--- src/rtl/parsed_msg_fifo.sv ---
// Buffers parsed ITCH events (type, order_ref) for the order-book stage.
// Events that arrive while the FIFO is full are dropped and counted; a per-type mask filters input.
module parsed_msg_fifo #(
    parameter int DEPTH = 16,
    parameter int CNT_W = 16
) (
    input  logic                     clk,
    input  logic                     rst,
    input  logic                     parsed_valid,
    input  logic [3:0]               parsed_type,
    input  logic [63:0]              order_ref,
    input  logic [15:0]              type_mask,
    input  logic                     clr_stats,
    output logic                     out_valid,
    input  logic                     out_ready,
    output logic [3:0]               out_type,
    output logic [63:0]              out_order_ref,
    output logic [$clog2(DEPTH):0]   fill_level,
    output logic                     overflow,
    output logic [CNT_W-1:0]         drop_count
);

    localparam int AW = $clog2(DEPTH);
    localparam int FW = AW + 1;

    logic [3:0]    mem_type [DEPTH];
    logic [63:0]   mem_ref  [DEPTH];
    logic [AW-1:0] wr_ptr, rd_ptr;
    logic [FW-1:0] fill, fill_next;
    logic          accept, pop, push, drop, full;
    logic [CNT_W-1:0] cnt_base, cnt_next;
    logic          ovf_next;

    // Output handshake: the head entry transfers on any rising edge where out_valid && out_ready;
    // out_valid never drops and the head never changes until that transfer happens.
    assign full   = (fill == FW'(DEPTH));
    assign accept = parsed_valid && type_mask[parsed_type];
    assign pop    = out_valid && out_ready;
    assign push   = accept && (!full || pop);
    assign drop   = accept && full && !pop;

    always_comb begin
        fill_next = fill;
        case ({push, pop})
            2'b10:   fill_next = fill + FW'(1);
            2'b01:   fill_next = fill - FW'(1);
            default: fill_next = fill;
        endcase
    end

    // clr_stats takes effect before a same-cycle drop is counted.
    always_comb begin
        cnt_base = clr_stats ? '0 : drop_count;
        cnt_next = cnt_base;
        ovf_next = clr_stats ? 1'b0 : overflow;
        if (drop) begin
            ovf_next = 1'b1;
            if (cnt_base != '1) cnt_next = cnt_base + CNT_W'(1);
        end
    end

    always_ff @(posedge clk or posedge rst) begin
        if (rst) begin
            wr_ptr     <= '0;
            rd_ptr     <= '0;
            fill       <= '0;
            out_valid  <= 1'b0;
            overflow   <= 1'b0;
            drop_count <= '0;
        end else begin
            if (push) wr_ptr <= wr_ptr + AW'(1);
            if (pop)  rd_ptr <= rd_ptr + AW'(1);
            fill       <= fill_next;
            out_valid  <= (fill_next != '0);
            overflow   <= ovf_next;
            drop_count <= cnt_next;
        end
    end

    always_ff @(posedge clk) begin
        if (push) begin
            mem_type[wr_ptr] <= parsed_type;
            mem_ref[wr_ptr]  <= order_ref;
        end
    end

    assign out_type      = out_valid ? mem_type[rd_ptr] : 4'd0;
    assign out_order_ref = out_valid ? mem_ref[rd_ptr]  : 64'd0;
    assign fill_level    = fill;

endmodule

--- config.mk ---
export PLATFORM = ihp-sg13g2
export DESIGN_NAME = parsed_msg_fifo
export DESIGN_NICKNAME = d
export VERILOG_FILES = /design/src/rtl/parsed_msg_fifo.sv
export SDC_FILE = /design/constraint.sdc
export NUM_CORES = 1
export LEC_CHECK = 0
export ABC_AREA = 1
export ABC_CLOCK_PERIOD_IN_PS = 1900
export BUFFER_PORTS_ARGS = -buffer_cell sg13g2_buf_1
export CAP_MARGIN = 20
export CORE_MARGIN = 22
export CORE_UTILIZATION = 45
export DETAILED_ROUTE_END_ITERATION = 8
export REMOVE_ABC_BUFFERS = 1
export SLEW_MARGIN = 0
export SYNTH_ARGS = -nofsm -noshare
export SYNTH_HDL_FRONTEND = slang
export SYNTH_SLANG_ARGS = --single-unit
--- constraint.sdc ---
create_clock -name clk -period 1.9 [get_ports clk]
set_input_delay 0.38 -clock clk [delete_from_list [all_inputs] [get_ports clk]]
set_output_delay 0.38 -clock clk [all_outputs]
set_load 0.05 [all_outputs]
--- ihp-sg13g2_excerpts/config.mk ---
# Excerpt of ihp-sg13g2/config.mk
# The design's config.mk overrides what is set with ?=.
export DONT_USE_CELLS += \
sg13g2_lgcp_1 \
sg13g2_sighold \
sg13g2_slgcp_1 \
sg13g2_dfrbp_2
export IO_PLACER_V ?= Metal2
export IO_PLACER_H ?= Metal3
export MIN_ROUTING_LAYER    ?= Metal2
export MAX_ROUTING_LAYER    ?= Metal5
--- ihp-sg13g2_excerpts/tech.lef ---
# Excerpt of ihp-sg13g2/lef/sg13g2_tech.lef
LAYER Metal1
  TYPE ROUTING ;
  DIRECTION HORIZONTAL ;
  PITCH 0.42 ;
  WIDTH 0.16 ;
END Metal1
LAYER Metal2
  TYPE ROUTING ;
  DIRECTION VERTICAL ;
  PITCH 0.48 ;
  WIDTH 0.20 ;
END Metal2
LAYER Metal3
  TYPE ROUTING ;
  DIRECTION HORIZONTAL ;
  PITCH 0.42 ;
  WIDTH 0.20 ;
END Metal3
LAYER Metal4
  TYPE ROUTING ;
  DIRECTION VERTICAL ;
  PITCH 0.48 ;
  WIDTH 0.20 ;
END Metal4
LAYER Metal5
  TYPE ROUTING ;
  DIRECTION HORIZONTAL ;
  PITCH 0.42 ;
  WIDTH 0.20 ;
END Metal5
# Excerpt of ihp-sg13g2/lef/sg13g2_stdcell.lef
SITE CoreSite
  CLASS CORE ;
  SIZE 0.48 BY 3.78 ;
END CoreSite
--- ihp-sg13g2_excerpts/setRC.tcl ---
# Excerpt of ihp-sg13g2/setRC.tcl
# kohm/um and pF/um, for estimates until the routed wires are extracted.
set_layer_rc -layer Metal2 -resistance 2.53519E-03 -capacitance 1.69121E-04
set_layer_rc -layer Metal3 -resistance 1.54329E-03 -capacitance 1.82832E-04
set_layer_rc -layer Metal4 -resistance 6.31424E-04 -capacitance 1.66454E-04
set_layer_rc -layer Metal5 -resistance 6.84051E-04 -capacitance 8.57431E-05
set_wire_rc -signal -resistance 2.07259E-03 -capacitance 1.73072E-04
set_wire_rc -clock -resistance 2.48603E-03 -capacitance 1.44812E-04
--- ihp-sg13g2_excerpts/cells.lib ---
/* An excerpt, not the whole library; the values are those that the flow read. It holds, for a
   selection of cell families, the type with the most total area after synthesis (run 1). It also
   covers part of the worst setup path after layout (run 1). Delay tables are given for some arcs of
   that path, cut to the rows and columns near its slews and loads. Other cells, attributes and
   tables are omitted. */
/* ihp-sg13g2/lib/sg13g2_stdcell_typ_1p20V_25C.lib */
library (sg13g2_stdcell_typ_1p20V_25C) {
  delay_model : table_lookup;
  capacitive_load_unit (1,pf);
  leakage_power_unit : "1pW";
  time_unit : "1ns";
  voltage_unit : "1V";
  nom_temperature : 25;
  nom_voltage : 1.2;
  operating_conditions (sg13g2_stdcell_typ_1p20V_25C) {
    process : 1;
    temperature : 25;
    voltage : 1.2;
  }
  lu_table_template (TIMING_DELAY_7x7ds1) {
    variable_1 : input_net_transition;
    variable_2 : total_output_net_capacitance;
  }
  cell (sg13g2_a21oi_2) {
    area : 14.5152;
    pin (Y) {
      direction : "output";
      function : "!((A1*A2)+B1)";
      timing () {
        related_pin : "A1";
        timing_sense : negative_unate;
        timing_type : combinational;
        cell_rise (TIMING_DELAY_7x7ds1) {
          index_1 ("0.0186, 0.0966, 0.174");
          index_2 ("0.001, 0.0468");
          values ( \
            "0.0426892, 0.17852", \
            "0.0672979, 0.210893", \
            "0.0802396, 0.238021" \
          );
        }
      }
    }
    pin (A1) {
      direction : "input";
      capacitance : 0.00581304;
      rise_capacitance : 0.00575811;
      fall_capacitance : 0.00586796;
    }
    pin (A2) {
      direction : "input";
      capacitance : 0.00608028;
      rise_capacitance : 0.00617136;
      fall_capacitance : 0.0059892;
    }
    pin (B1) {
      direction : "input";
      capacitance : 0.00564011;
      rise_capacitance : 0.00578165;
      fall_capacitance : 0.00549856;
    }
  }
  cell (sg13g2_buf_16) {
    area : 45.36;
    pin (X) {
      direction : "output";
      function : "A";
      timing () {
        related_pin : "A";
        timing_sense : positive_unate;
        timing_type : combinational;
        cell_fall (TIMING_DELAY_7x7ds1) {
          index_1 ("0.0186, 0.0966");
          index_2 ("0.001, 0.3744, 0.624");
          values ( \
            "0.0631229, 0.12956, 0.165312", \
            "0.100157, 0.167888, 0.203552" \
          );
        }
      }
    }
    pin (A) {
      direction : "input";
      capacitance : 0.0170499;
      rise_capacitance : 0.0173358;
      fall_capacitance : 0.016764;
    }
  }
  cell (sg13g2_buf_4) {
    area : 14.5152;
    pin (X) {
      direction : "output";
      function : "A";
      timing () {
        related_pin : "A";
        timing_sense : positive_unate;
        timing_type : combinational;
        cell_fall (TIMING_DELAY_7x7ds1) {
          index_1 ("0.0186, 0.0966");
          index_2 ("0.001, 0.0936, 0.156");
          values ( \
            "0.0624446, 0.126646, 0.162059", \
            "0.0998451, 0.165055, 0.200625" \
          );
        }
      }
    }
    pin (A) {
      direction : "input";
      capacitance : 0.00370215;
      rise_capacitance : 0.0038592;
      fall_capacitance : 0.00354511;
    }
  }
  cell (sg13g2_buf_8) {
    area : 23.5872;
    pin (X) {
      direction : "output";
      function : "A";
      timing () {
        related_pin : "A";
        timing_sense : positive_unate;
        timing_type : combinational;
        cell_rise (TIMING_DELAY_7x7ds1) {
          index_1 ("0.0966, 0.174");
          index_2 ("0.001, 0.1872");
          values ( \
            "0.0936785, 0.167695", \
            "0.118276, 0.194256" \
          );
        }
        cell_fall (TIMING_DELAY_7x7ds1) {
          index_1 ("0.0186, 0.0966");
          index_2 ("0.001, 0.1872");
          values ( \
            "0.0630408, 0.128584", \
            "0.100198, 0.166951" \
          );
        }
      }
    }
    pin (A) {
      direction : "input";
      capacitance : 0.00856578;
      rise_capacitance : 0.00870885;
      fall_capacitance : 0.00842272;
    }
  }
  cell (sg13g2_dfrbpq_1) {
    area : 48.9888;
    cell_leakage_power : 510.516;
    pin (Q) {
      direction : "output";
      function : "IQ";
    }
    pin (CLK) {
      direction : "input";
      capacitance : 0.00276968;
      rise_capacitance : 0.00296935;
      fall_capacitance : 0.00253673;
    }
    pin (D) {
      direction : "input";
      capacitance : 0.00141962;
      rise_capacitance : 0.00140953;
      fall_capacitance : 0.00142972;
    }
    pin (RESET_B) {
      direction : "input";
      capacitance : 0.00508666;
      rise_capacitance : 0.00509659;
      fall_capacitance : 0.00507838;
    }
    ff (IQ,IQN) {
      clear : "RESET_B'";
      clocked_on : "CLK";
      next_state : "D";
    }
  }
  cell (sg13g2_dfrbpq_2) {
    area : 50.8032;
    pin (Q) {
      direction : "output";
      function : "IQ";
      timing () {
        related_pin : "CLK";
        timing_sense : non_unate;
        timing_type : rising_edge;
        cell_fall (TIMING_DELAY_7x7ds1) {
          index_1 ("0.0186, 0.0966");
          index_2 ("0.0468, 0.078, 0.1296");
          values ( \
            "0.229169, 0.264228, 0.321604", \
            "0.266674, 0.301771, 0.359087" \
          );
        }
      }
    }
    pin (CLK) {
      direction : "input";
      capacitance : 0.00277906;
      rise_capacitance : 0.00297907;
      fall_capacitance : 0.00254571;
    }
    pin (D) {
      direction : "input";
      capacitance : 0.00142328;
      rise_capacitance : 0.00141333;
      fall_capacitance : 0.00143324;
    }
    pin (RESET_B) {
      direction : "input";
      capacitance : 0.00513072;
      rise_capacitance : 0.00514108;
      fall_capacitance : 0.00512209;
    }
    ff (IQ,IQN) {
      clear : "RESET_B'";
      clocked_on : "CLK";
      next_state : "D";
    }
  }
  cell (sg13g2_nand2_1) {
    area : 7.2576;
    cell_leakage_power : 81.2456;
    pin (Y) {
      direction : "output";
      function : "!(A*B)";
    }
    pin (A) {
      direction : "input";
      capacitance : 0.00288593;
      rise_capacitance : 0.00292764;
      fall_capacitance : 0.00284422;
    }
    pin (B) {
      direction : "input";
      capacitance : 0.00297812;
      rise_capacitance : 0.00309603;
      fall_capacitance : 0.0028602;
    }
  }
  cell (sg13g2_nand2b_1) {
    area : 9.072;
    pin (Y) {
      direction : "output";
      function : "!(!A_N*B)";
      timing () {
        related_pin : "B";
        timing_sense : negative_unate;
        timing_type : combinational;
        cell_rise (TIMING_DELAY_7x7ds1) {
          index_1 ("0.0186, 0.0966");
          index_2 ("0.001, 0.0234, 0.039");
          values ( \
            "0.0261567, 0.0904872, 0.133911", \
            "0.0523392, 0.133828, 0.178331" \
          );
        }
      }
    }
    pin (A_N) {
      direction : "input";
      capacitance : 0.00224218;
      rise_capacitance : 0.0022721;
      fall_capacitance : 0.00221226;
    }
    pin (B) {
      direction : "input";
      capacitance : 0.00302537;
      rise_capacitance : 0.00314371;
      fall_capacitance : 0.00290704;
    }
  }
  cell (sg13g2_o21ai_1) {
    area : 9.072;
    cell_leakage_power : 126.64;
    pin (Y) {
      direction : "output";
      function : "!((A1+A2)*B1)";
    }
    pin (A1) {
      direction : "input";
      capacitance : 0.00337155;
      rise_capacitance : 0.00346418;
      fall_capacitance : 0.00327892;
    }
    pin (A2) {
      direction : "input";
      capacitance : 0.0033406;
      rise_capacitance : 0.00352754;
      fall_capacitance : 0.00315366;
    }
    pin (B1) {
      direction : "input";
      capacitance : 0.00320963;
      rise_capacitance : 0.00329962;
      fall_capacitance : 0.00311964;
    }
  }
}
### The excerpt's cells in the synthesized netlist (run 1)

Instances and area
* dfrbpq_1: number 1119, area 54818.5 um^2
* o21ai_1: number 1102, area 9997.3 um^2
* nand2_1: number 1317, area 9558.3 um^2
* nand2b_1: number 543, area 4926.1 um^2
* buf_4: number 102, area 1480.6 um^2
* buf_8: number 24, area 566.1 um^2
* buf_16: number 3, area 136.1 um^2
* a21oi_2: number 1, area 14.5 um^2
* other types (28): number 1691, area 14704.0 um^2
* all cells: number 5902, area 96201.4 um^2

### Worst setup path after layout (run 1), arc by arc

With extracted wires. A load is pins plus wire; the timer also models wire resistance, so a delay can differ from the table's value at that load.

* path kind: reg2out
* launch clock arrival: 0.4127 ns

Arc by arc
* dfrbpq_2: arc CLK->Q, edge in and out rise->fall, input wire delay 0.0000 ns, input slew 0.0258 ns, load capacitance 0.0510 pF, cell delay 0.2368 ns, arrival at the output 0.6495 ns
* buf_1: arc A->X, edge in and out fall->fall, input wire delay 0.0008 ns, input slew 0.0871 ns, load capacitance 0.0094 pF, cell delay 0.1025 ns, arrival at the output 0.7528 ns
* buf_8: arc A->X, edge in and out fall->fall, input wire delay 0.0001 ns, input slew 0.0393 ns, load capacitance 0.0617 pF, cell delay 0.0936 ns, arrival at the output 0.8465 ns
* buf_16: arc A->X, edge in and out fall->fall, input wire delay 0.0017 ns, input slew 0.0380 ns, load capacitance 0.0630 pF, cell delay 0.0831 ns, arrival at the output 0.9312 ns
* buf_16: arc A->X, edge in and out fall->fall, input wire delay 0.0007 ns, input slew 0.0276 ns, load capacitance 0.0777 pF, cell delay 0.0799 ns, arrival at the output 1.0118 ns
* buf_4: arc A->X, edge in and out fall->fall, input wire delay 0.0040 ns, input slew 0.0304 ns, load capacitance 0.0421 pF, cell delay 0.0961 ns, arrival at the output 1.1118 ns
* nand2b_1: arc B->Y, edge in and out fall->rise, input wire delay 0.0005 ns, input slew 0.0457 ns, load capacitance 0.0036 pF, cell delay 0.0436 ns, arrival at the output 1.1559 ns
* nand3_1: arc A->Y, edge in and out rise->fall, input wire delay 0.0000 ns, input slew 0.0341 ns, load capacitance 0.0104 pF, cell delay 0.1068 ns, arrival at the output 1.2627 ns
* nand3_1: arc A->Y, edge in and out fall->rise, input wire delay 0.0002 ns, input slew 0.1066 ns, load capacitance 0.0048 pF, cell delay 0.0654 ns, arrival at the output 1.3283 ns
* nand3_1: arc A->Y, edge in and out rise->fall, input wire delay 0.0000 ns, input slew 0.0495 ns, load capacitance 0.0147 pF, cell delay 0.1399 ns, arrival at the output 1.4682 ns
* a21oi_2: arc A1->Y, edge in and out fall->rise, input wire delay 0.0003 ns, input slew 0.1420 ns, load capacitance 0.0150 pF, cell delay 0.1212 ns, arrival at the output 1.5897 ns
* buf_8: arc A->X, edge in and out rise->rise, input wire delay 0.0003 ns, input slew 0.1185 ns, load capacitance 0.0533 pF, cell delay 0.1212 ns, arrival at the output 1.7113 ns

* data arrival time: 1.7120 ns
* data required time: 1.5200 ns
* slack: -0.1920 ns

==> results of run 1 <==
-- power groups by stage --
stage               registers, mW  logic, mW  clock network (mW)
global route                 50.0       39.4                23.9
floorplan                    48.9       17.3                   0
CTS                          49.3       35.4                23.0
finish                       49.4       36.3                22.9
detailed placement           49.5       31.5                   0
global placement             49.3       30.9                   0
-- placed cells by master (no fill, tap or decap), types with 3 or more instances in the layout --
master	n
nand2_1	1308
dfrbpq_1	1117
o21ai_1	1102
tiehi	1088
nand3_1	711
nand2b_1	543
buf_1	515
buf_8	304
buf_16	294
buf_4	212
a21oi_1	176
buf_2	140
inv_1	105
a22oi_1	94
a21oi_2	80
nor2_1	31
nand2_2	19
xnor2_1	9
nand3b_1	6
nor2_2	5
inv_4	5
a21o_1	4
nor3_1	4
nor2b_1	4
mux2_1	3
a221oi_1	3
-- registers in the layout, indices dropped and copies added, names as in the netlist --
name,flops
mem_ref,1024
rd_ptr,4
mem_type,64
fill_level,5
wr_ptr,4
drop_count,16
overflow,1
out_valid,1
-- area by class of cell --
| type | instances | share of cell area |
|---|---|---|
| Clock buffer | 201 | 0.07139 |
| Clock inverter | 1 | 0.00004262 |
| Timing Repair Buffer | 1264 | 0.1525 |
| Multi-Input combinational cell | 4113 | 0.2796 |
| Sequential cell | 1119 | 0.4293 |
| Tie cell | 1088 | 0.06183 |
| Inverter | 113 | 0.005385 |
-- cell families after synthesis --
family / Yosys count / synth area share
XOR/XNOR: 10 / 0.001509
multiplexers: 3 / 0.0005658
other: 1 / 0.00007544
buffers and inverters: 669 / 0.06407
flip-flops: 1119 / 0.5698
AND/OR/NAND/NOR: 2641 / 0.2243
AO/OA/AOI/OAI: 1459 / 0.1397
-- cells in the mapped netlist, drive strengths merged --
cell type,number,area share
nand4,1,0.00011
o21ai,1102,0.10
a21oi,256,0.024
nor4,4,0.00045
nand3,711,0.067
and4,1,0.00015
xnor2,9,0.0014
and2,2,0.00019
xor2,1,0.00015
or2,1,0.000094
a21o,4,0.00053
a22oi,94,0.011
inv,113,0.0070
nor3,4,0.00038
buf,556,0.057
nand3b,6,0.00079
nand2b,543,0.051
mux2,3,0.00057
dfrbpq,1119,0.57
nand2,1327,0.10
a221oi,3,0.00045
tiehi,1,0.000075
nor2,36,0.0028
nor2b,5,0.00051
-- critical path: stages (launching register included) --
cell and delay (ns):
dfrbpq_2 0.24, buf_1 0.10, buf_8 0.09, buf_16 0.08, buf_16 0.08, buf_4 0.10
nand2b_1 0.04, nand3_1 0.11, nand3_1 0.07, nand3_1 0.14, a21oi_2 0.12, buf_8 0.12
-- through the flow --
step	instances	TNS (ns)	total power, mW	hold slack, ns	instance area (µm²)
floorplan	6433	-3352.35	66.22	0.2657	98600
detailed placement	7669	-221.41	80.94	0.2776	114500
finish	7899	-8.469	108.6	0.1566	127700
CTS	7882	-16.25	107.7	0.05500	126900
global route	7899	-22.29	113.3	0.05686	127700
global placement	7668	-208.64	80.19	0.2737	114500
-- path summary, 6_finish.rpt --
check,start,to,cells past startpoint
worst min register to register,mem_ref[4][16]$_DFFE_PP_,mem_ref[4][16]$_DFFE_PP_,2
min in group asynchronous,rst,drop_count[6]$_DFF_PP0_,3
worst max register to register,fill_level[0]$_DFF_PP0_,mem_ref[10][18]$_DFFE_PP_,13
worst max-delay path,rd_ptr[0]$_DFFE_PP0P_,out_order_ref[56],11
worst min-delay path,order_ref[15],mem_ref[2][15]$_DFFE_PP_,3
max in group asynchronous,rst,overflow$_DFFE_PP0P_,4
-- per-layer routing --
layer,vias to the layer above,wire length (µm),part of all wire,GRT usage
Metal1,23590,-,-,-
Metal2,21020,113000,0.52,0.2520
Metal3,855,100700,0.46,0.1829
Metal4,8,5649,0.026,0.001128
Metal5,-,72,0.00033,0
-- what timing repair did --
item	4_1_cts	5_1_grt
pin swaps	139	122
resized for setup	379	77
gates cloned	0	0
setup buffers	22	22
setup endpoints to repair	68	72
==> flow_summary.ini, run 1 <==
[sta]
hold_viol = 0
skew_ns = 0.01853
final.setup.worst_slack_ns = -0.1920
slew_viol_final = 0
max_freq_mhz = 478.0
setup_violations = 68
tightest_slew_ns = 0.3526
rsz0062_at_grt = true
min_period_ns = 2.092
post-route-period-util = 1.101
drv_fanout = 1
relSlewSlack = 0.8594

[drt]
drt_iter0_markers = 2113
postRouteAntennaNets = 0
vias = 45480
via_per_inst = 5.758
drt-total-wl_um = 219500
wire_per_inst_um = 27.79
drc = 0
first_pass_iters = 5

[worst_setup_path]
required_ns = 1.52
ff2ff_setup_slack_ns = 0.16
critPathMaxFanout = 8
worst-setup-path-type = flop to output pin
start_kind = flop
end_kind = output pin
critPathArrivalTime_ns = 1.71

[hold_path]
hold_class = primary input to flop

[cts]
htree_levels = 5
clock_path_buffers = 4
cts_tree = done
cts.sinks = 1119
postCtsHoldBufs = 0
cts_buffers = 189
cts_root_buffer = buf_16
clkSlewWorstSetupHoldPaths_ns = 0.03
clk_latency_ns = 0.42

[global_route]
overflow = 0
grt_usage = 0.1075
grt_pass1_wl_um = 330800
grt_pass1_vias = 46350
antenna_found_initial = 0
grt_max_degree = 17

[power_and_ir_drop]
p_int_mw = 79.05
vdd_drop_max_v = 0.03128
p_seq_frac = 0.455
power_frac_comb = 0.334
p_switching_mw = 29.50
clockPowerShare = 0.211
power_leakage_nw = 6339
power.density_mw_per_mm2 = 850.0
switching_share = 0.2717

[floorplanning]
n_tap_cell = 0
io_pins = 180
rows = 122
dieArea_mm2 = 0.2564
initial_core_util = 0.4513
core_area_mm2 = 0.2132
die-height_um = 506.4
die_width_um = 506.4

[logic_synthesis]
synth.cell_area_mm2 = 0.09620
syn_inst = 5902
ys_warn_count = 1
synth-seq-cells = 1119
postSynthAreaPerCell_um2 = 16.30
seq_area_frac_synth = 0.5698
synth_cell_types = 36

[final_layout]
area_growth_pct = 32.75
post-route-util = 0.5991
drive_above_1_share = 0.1352
fillers = 10860
diodes = 0
nets = 7977
multi_input_area_mm2 = 0.03571
regArea_mm2 = 0.05482

[job]
maxCapViolCount = 0

[place]
place_hpwl_um = 162000
dp_worst_setup_slack_ns = -0.3735
portBuffers = 179
place.gp.congestion = 0.5053

[run_status]
failed_checks = fanout limit, setup timing
outcome = finished, violations left
Power figures use the tool's default switching activity.
==> inputs of run 2 (changes only) <==
Settings changed: BUFFER_PORTS_ARGS -buffer_cell sg13g2_buf_1 to default, DONT_BUFFER_PORTS from default to 1.
==> run 2 against run 1 <==
Effect of this change: the flow still finishes with violations (fanout limit, setup timing); cell count is 1.6% lower; global-route usage barely moved; first-iteration DRC count increased by 5.3%; critical path type unchanged; register-to-register slack gained 0.13 ns.
==> flow_summary.ini, run 2 (same netlist as run 1, synthesis figures left out) <==
[run_status]
outcome = finished, violations left
failed_checks = fanout limit, setup timing

[final_layout]
nets = 7851
diodes = 0
drive_above_1_share = 0.1312
fillers = 10950
layout_common_cells = nand2_1 (1,312), dfrbpq_1 (1,116), o21ai_1 (1,102)
top_register = mem_ref
reg_top3 = mem_ref x1024, mem_type x64, drop_count x16
area_growth_pct = 30.25
post-route-util = 0.5878
largest_reg_flops = 1024
final_common_cell = nand2_1

[global_route]
grt_pass1_vias = 46140
antenna_found_initial = 0
grt_max_degree = 17
grt_usage = 0.1070
overflow = 0
grt_pass1_wl_um = 329800

[drt]
drt_iter0_markers = 2225
via_per_inst = 5.802
wire_per_inst_um = 28.11
wl_metal2_um = 113000
postRouteAntennaNets = 0
wl_metal4_um = 5869
drc = 0
drt-total-wl_um = 218500
routed-wl-metal3_um = 99610
first_pass_iters = 5
vias = 45100

[cts]
clock_path_buffers = 4
cts.sinks = 1119
clk_latency_ns = 0.42
cts_tree = done
clkSlewWorstSetupHoldPaths_ns = 0.03
cts_buffers = 189
htree_levels = 5
cts_root_buffer = buf_16

[power_and_ir_drop]
p_switching_mw = 29.35
switching_share = 0.2715
power.density_mw_per_mm2 = 862.7
clockPowerShare = 0.212
power_frac_comb = 0.332
power_leakage_nw = 6458
p_seq_frac = 0.457
p_int_mw = 78.75
vdd_drop_max_v = 0.03591

[worst_setup_path]
critical_path.cell_chain = buf_1, nand2_2, buf_1, buf_1, buf_1, buf_1, buf_2, nor2b_2, nor4_1, nand3b_1, a21oi_1, buf_2, buf_8
critPathMaxFanout = 2
slowest_stage = dfrbpq_2
critPathArrivalTime_ns = 1.76
start_kind = flop
slowest_delay_ns = 0.19
required_ns = 1.52
cp_top_family = buffers and inverters
worst-setup-path-type = flop to output pin
timing.rr.start = fill_level[0]$_DFF_PP0_
end_kind = output pin
crit_buf_inv = 8
crit_top_cell = buf_1
crit_path_start = rd_ptr[1]$_DFFE_PP0P_

[sta]
relSlewSlack = 0.8382
max_freq_mhz = 468.3
setup_violations = 68
post-route-period-util = 1.124
slew_viol_final = 0
drv_fanout = 1
skew_ns = 0.01720
rsz0062_at_grt = true
tightest_slew_ns = 0.4056
hold_viol = 0
final.setup.worst_slack_ns = -0.2354
min_period_ns = 2.135

[hold_path]
holdCritStartpoint = order_ref[37]
hold_class = primary input to flop

[place]
portBuffers = 0
dp_worst_setup_slack_ns = -0.2271
place_hpwl_um = 161300
place.gp.congestion = 0.5094

[floorplanning]
io_pins = 180
die_width_um = 506.4
initial_core_util = 0.4513
n_tap_cell = 0
dieArea_mm2 = 0.2564
rows = 122
core_area_mm2 = 0.2132
die-height_um = 506.4

[job]
maxCapViolCount = 0
run 2: cell types whose count changed in the layout (fill, tap and decap cells not counted), sizes merged:
| cell | before | now |
|---|---|---|
| buf | 1465 | 1332 |
| dlygate4sd3 | 0 | 7 |
run 2: layout make-up:
class | count | area [µm²] | share of cell area
Multi-Input combinational cell | 4113 | 35640 | 0.2844
Sequential cell | 1119 | 54820 | 0.4375
Timing Repair Buffer | 1138 | 17120 | 0.1366
Clock inverter | 1 | 5.443 | 0.00004344
Inverter | 113 | 704.0 | 0.005618
Clock buffer | 201 | 9117 | 0.07276
Tie cell | 1088 | 7896 | 0.06302
run 2: worst paths after layout:
| kind | depth (start not counted) | to | slack, ns |
|---|---|---|---|
| setup / recovery | 13 | out_order_ref[59] | -0.24 |
| hold / removal | 2 | mem_ref[8][37]$_DFFE_PP_ | 0.12 |
| setup reg to reg | 12 | mem_type[14][1]$_DFFE_PP_ | 0.29 |
| hold reg to reg | 2 | mem_ref[13][26]$_DFFE_PP_ | 0.28 |
| max in group asynchronous | 3 | fill_level[2]$_DFF_PP0_ | 1.22 |
| min in group asynchronous | 1 | drop_count[5]$_DFF_PP0_ | 0.13 |
run 2: per-stage QoR:
step	cells	instance area (µm²)	total power [mW]	TNS, ns	hold slack [ns]
final	7773	125300	108.1	-9.923	0.1160
after global routing	7773	125300	112.8	-23.95	0.006870
after CTS	7756	124200	106.9	-16.44	0.002640
after detailed placement	7524	111800	80.27	-2.977	0.2775
after global placement	7523	111800	79.44	-2.165	0.2738
after floorplan	6433	98600	66.22	-3352.35	0.2657
run 2: power groups by stage:
stage                     sequential, mW  clock, mW  combinational (mW)
after CTS                           49.3       23.0                34.6
after global placement              49.3          0                30.1
after floorplan                     48.9          0                17.3
after detailed placement            49.5          0                30.7
final                               49.4       22.9                35.8
after global routing                50.0       23.8                38.9
run 2: what timing repair did:
action	in CTS	in global routing
endpoints found under the hold margin	6	2
setup buffers	29	19
resized for setup	402	101
hold buffers	6	1
setup endpoints to repair	68	68
pin swaps	137	146
run 2: metal layers:
layer	part of all wire	GRT usage
Metal2	0.52	0.2534
Metal3	0.46	0.1802
Metal4	0.027	0.001064
Metal5	0.00013	0
==> inputs of run 3 (changes only) <==
Settings changed: TNS_END_PERCENT from default to 5.
==> run 3 against run 2 <==
Effect of this change: the run still ends with fanout limit, setup timing unresolved; clock-buffer cell count did not move; critical path depth stayed put; global-route usage down 0.064 points; hold slack better by 0.0041 ns; clock power about the same.
==> flow_summary.ini, run 3 (same netlist as run 1, synthesis figures left out) <==
[run_status]
outcome = finished, violations left
failed_checks = fanout limit, setup timing

[floorplanning]
die-height_um = 506.4
core_area_mm2 = 0.2132
die_width_um = 506.4
dieArea_mm2 = 0.2564
initial_core_util = 0.4513
io_pins = 180
rows = 122
n_tap_cell = 0

[job]
maxCapViolCount = 0

[cts]
cts_buffers = 189
clkSlewWorstSetupHoldPaths_ns = 0.03
clk_latency_ns = 0.42
cts_tree = done
cts_root_buffer = buf_16
htree_levels = 5
cts.sinks = 1119
clock_path_buffers = 4

[global_route]
antenna_found_initial = 0
overflow = 0
grt_max_degree = 17
grt_pass1_wl_um = 327900
grt_pass1_vias = 46000
grt_usage = 0.1064

[worst_setup_path]
start_kind = flop
reg2reg_depth = 12
critPathArrivalTime_ns = 1.75
ff2ff_setup_slack_ns = 0.27
timing.rr.start = fill_level[0]$_DFF_PP0_
worstReg2RegEnd = mem_type[14][1]$_DFFE_PP_
end_kind = output pin
critPathMaxFanout = 2
required_ns = 1.52
worst-setup-path-type = flop to output pin

[drt]
drt_iter0_markers = 2160
vias = 44900
wl_metal2_um = 111300
drc = 0
routed-wl-metal3_um = 99390
wl_metal4_um = 5577
postRouteAntennaNets = 0
first_pass_iters = 6
drt-total-wl_um = 216300
via_per_inst = 5.799
wire_per_inst_um = 27.94

[sta]
slew_viol_final = 0
hold_viol = 0
post-route-period-util = 1.119
hold_slack_ns = 0.1201
final.setup.worst_slack_ns = -0.2270
relSlewSlack = 0.8447
min_period_ns = 2.127
skew_ns = 0.01791
tightest_slew_ns = 0.3894
max_freq_mhz = 470.1
drv_fanout = 1
setup_violations = 68
rsz0062_at_grt = true

[final_layout]
layout_common_cells = nand2_1 (1,316), dfrbpq_1 (1,116), o21ai_1 (1,102)
area_growth_pct = 27.37
finish.instance_area_mm2 = 0.1225
post-route-util = 0.5749
nets = 7821
multi_input_area_mm2 = 0.03554
reg_top3 = mem_ref x1024, mem_type x64, drop_count x16
fillers = 11230
regArea_mm2 = 0.05482
drive_above_1_share = 0.1215
final_common_cell = nand2_1
top_register = mem_ref
diodes = 0
largest_reg_flops = 1024

[hold_path]
hold_class = primary input to flop
holdCritStartpoint = order_ref[37]
hold-path-endpoint = mem_ref[8][37]$_DFFE_PP_
hold-path-cell-count = 2

[place]
dp_worst_setup_slack_ns = -0.2271
place.gp.congestion = 0.5094
place_hpwl_um = 161300
portBuffers = 0
placed_area_mm2 = 0.1118

[power_and_ir_drop]
power_leakage_nw = 6525
power.density_mw_per_mm2 = 857.0
vdd_drop_max_v = 0.03820
run 3: changes by cell type in the layout (fill, tap and decap cells not counted), moves of 2 or more:
cell / change
buf_16: -51
buf_8: -37
buf_1: +29
buf_2: +17
a21oi_1: +15
a21oi_2: -15
buf_4: +12
nand2_1: +4
nand2_2: -4
inv_8: -2
run 3: where the power goes:
part,total [mW],internal (mW),switching [mW]
clock,22.9,15.4,7.47
sequential,49.4,46.0,3.40
combinational,32.8,15.0,17.8
run 3: cell type report:
| class | count | area share |
|---|---|---|
| Sequential cell | 1119 | 0.4474 |
| Clock inverter | 1 | 0.00004442 |
| Tie cell | 1088 | 0.06444 |
| Clock buffer | 201 | 0.07440 |
| Multi-Input combinational cell | 4113 | 0.2900 |
| Timing Repair Buffer | 1108 | 0.1181 |
| Inverter | 113 | 0.005582 |
run 3: worst max path at each step:
stage / startpoint / to / slack [ns] / depth (start not counted)
6_report: rd_ptr[1]$_DFFE_PP0P_ / out_order_ref[59] / -0.23 / 13
4_1_cts: rd_ptr[0]$_DFFE_PP0P_ / out_order_ref[51] / -0.33 / 13
5_1_grt: rd_ptr[0]$_DFFE_PP0P_ / out_type[3] / -0.43 / 11
3_5_place_dp: rd_ptr[0]$_DFFE_PP0P_ / out_order_ref[17] / -0.23 / 10
3_3_place_gp: rd_ptr[0]$_DFFE_PP0P_ / out_order_ref[63] / -0.07 / 9
2_1_floorplan: rd_ptr[1]$_DFFE_PP0P_ / out_order_ref[23] / -7.90 / 6
run 3: repair_timing:
action | CTS | global route
endpoints found under the setup margin | 68 | 68
hold buffers | 6 | 1
endpoints found under the hold margin | 6 | 2
gates resized for setup | 217 | 42
setup buffers | 9 | 3
pin swaps | 51 | 30
run 3: critical path, stage by stage, from the launching register on:
cell and delay [ns]:
dfrbpq_2 0.18, buf_1 0.08, nand2_2 0.06, buf_1 0.08, buf_1 0.07, buf_1 0.07, buf_1 0.06, buf_1 0.12
nor2b_2 0.06, nor4_1 0.16, nand3b_1 0.11, a21oi_1 0.07, buf_2 0.12, buf_8 0.10
run 3: routing by layer:
layer	track usage	up-vias	share of wire
Metal4	0.0009992	2	0.026
Metal5	0	-	0.000028
Metal3	0.1801	905	0.46
Metal1	-	23260	-
Metal2	0.2508	20730	0.51
run 3: stage by stage:
stage	instances	power (mW)	TNS, ns
after floorplan	6433	66.22	-3352.35
after global placement	7523	79.44	-2.165
after detailed placement	7524	80.27	-2.977
after CTS	7739	104.8	-18.30
after global routing	7743	109.8	-25.04
final	7743	105.0	-10.71
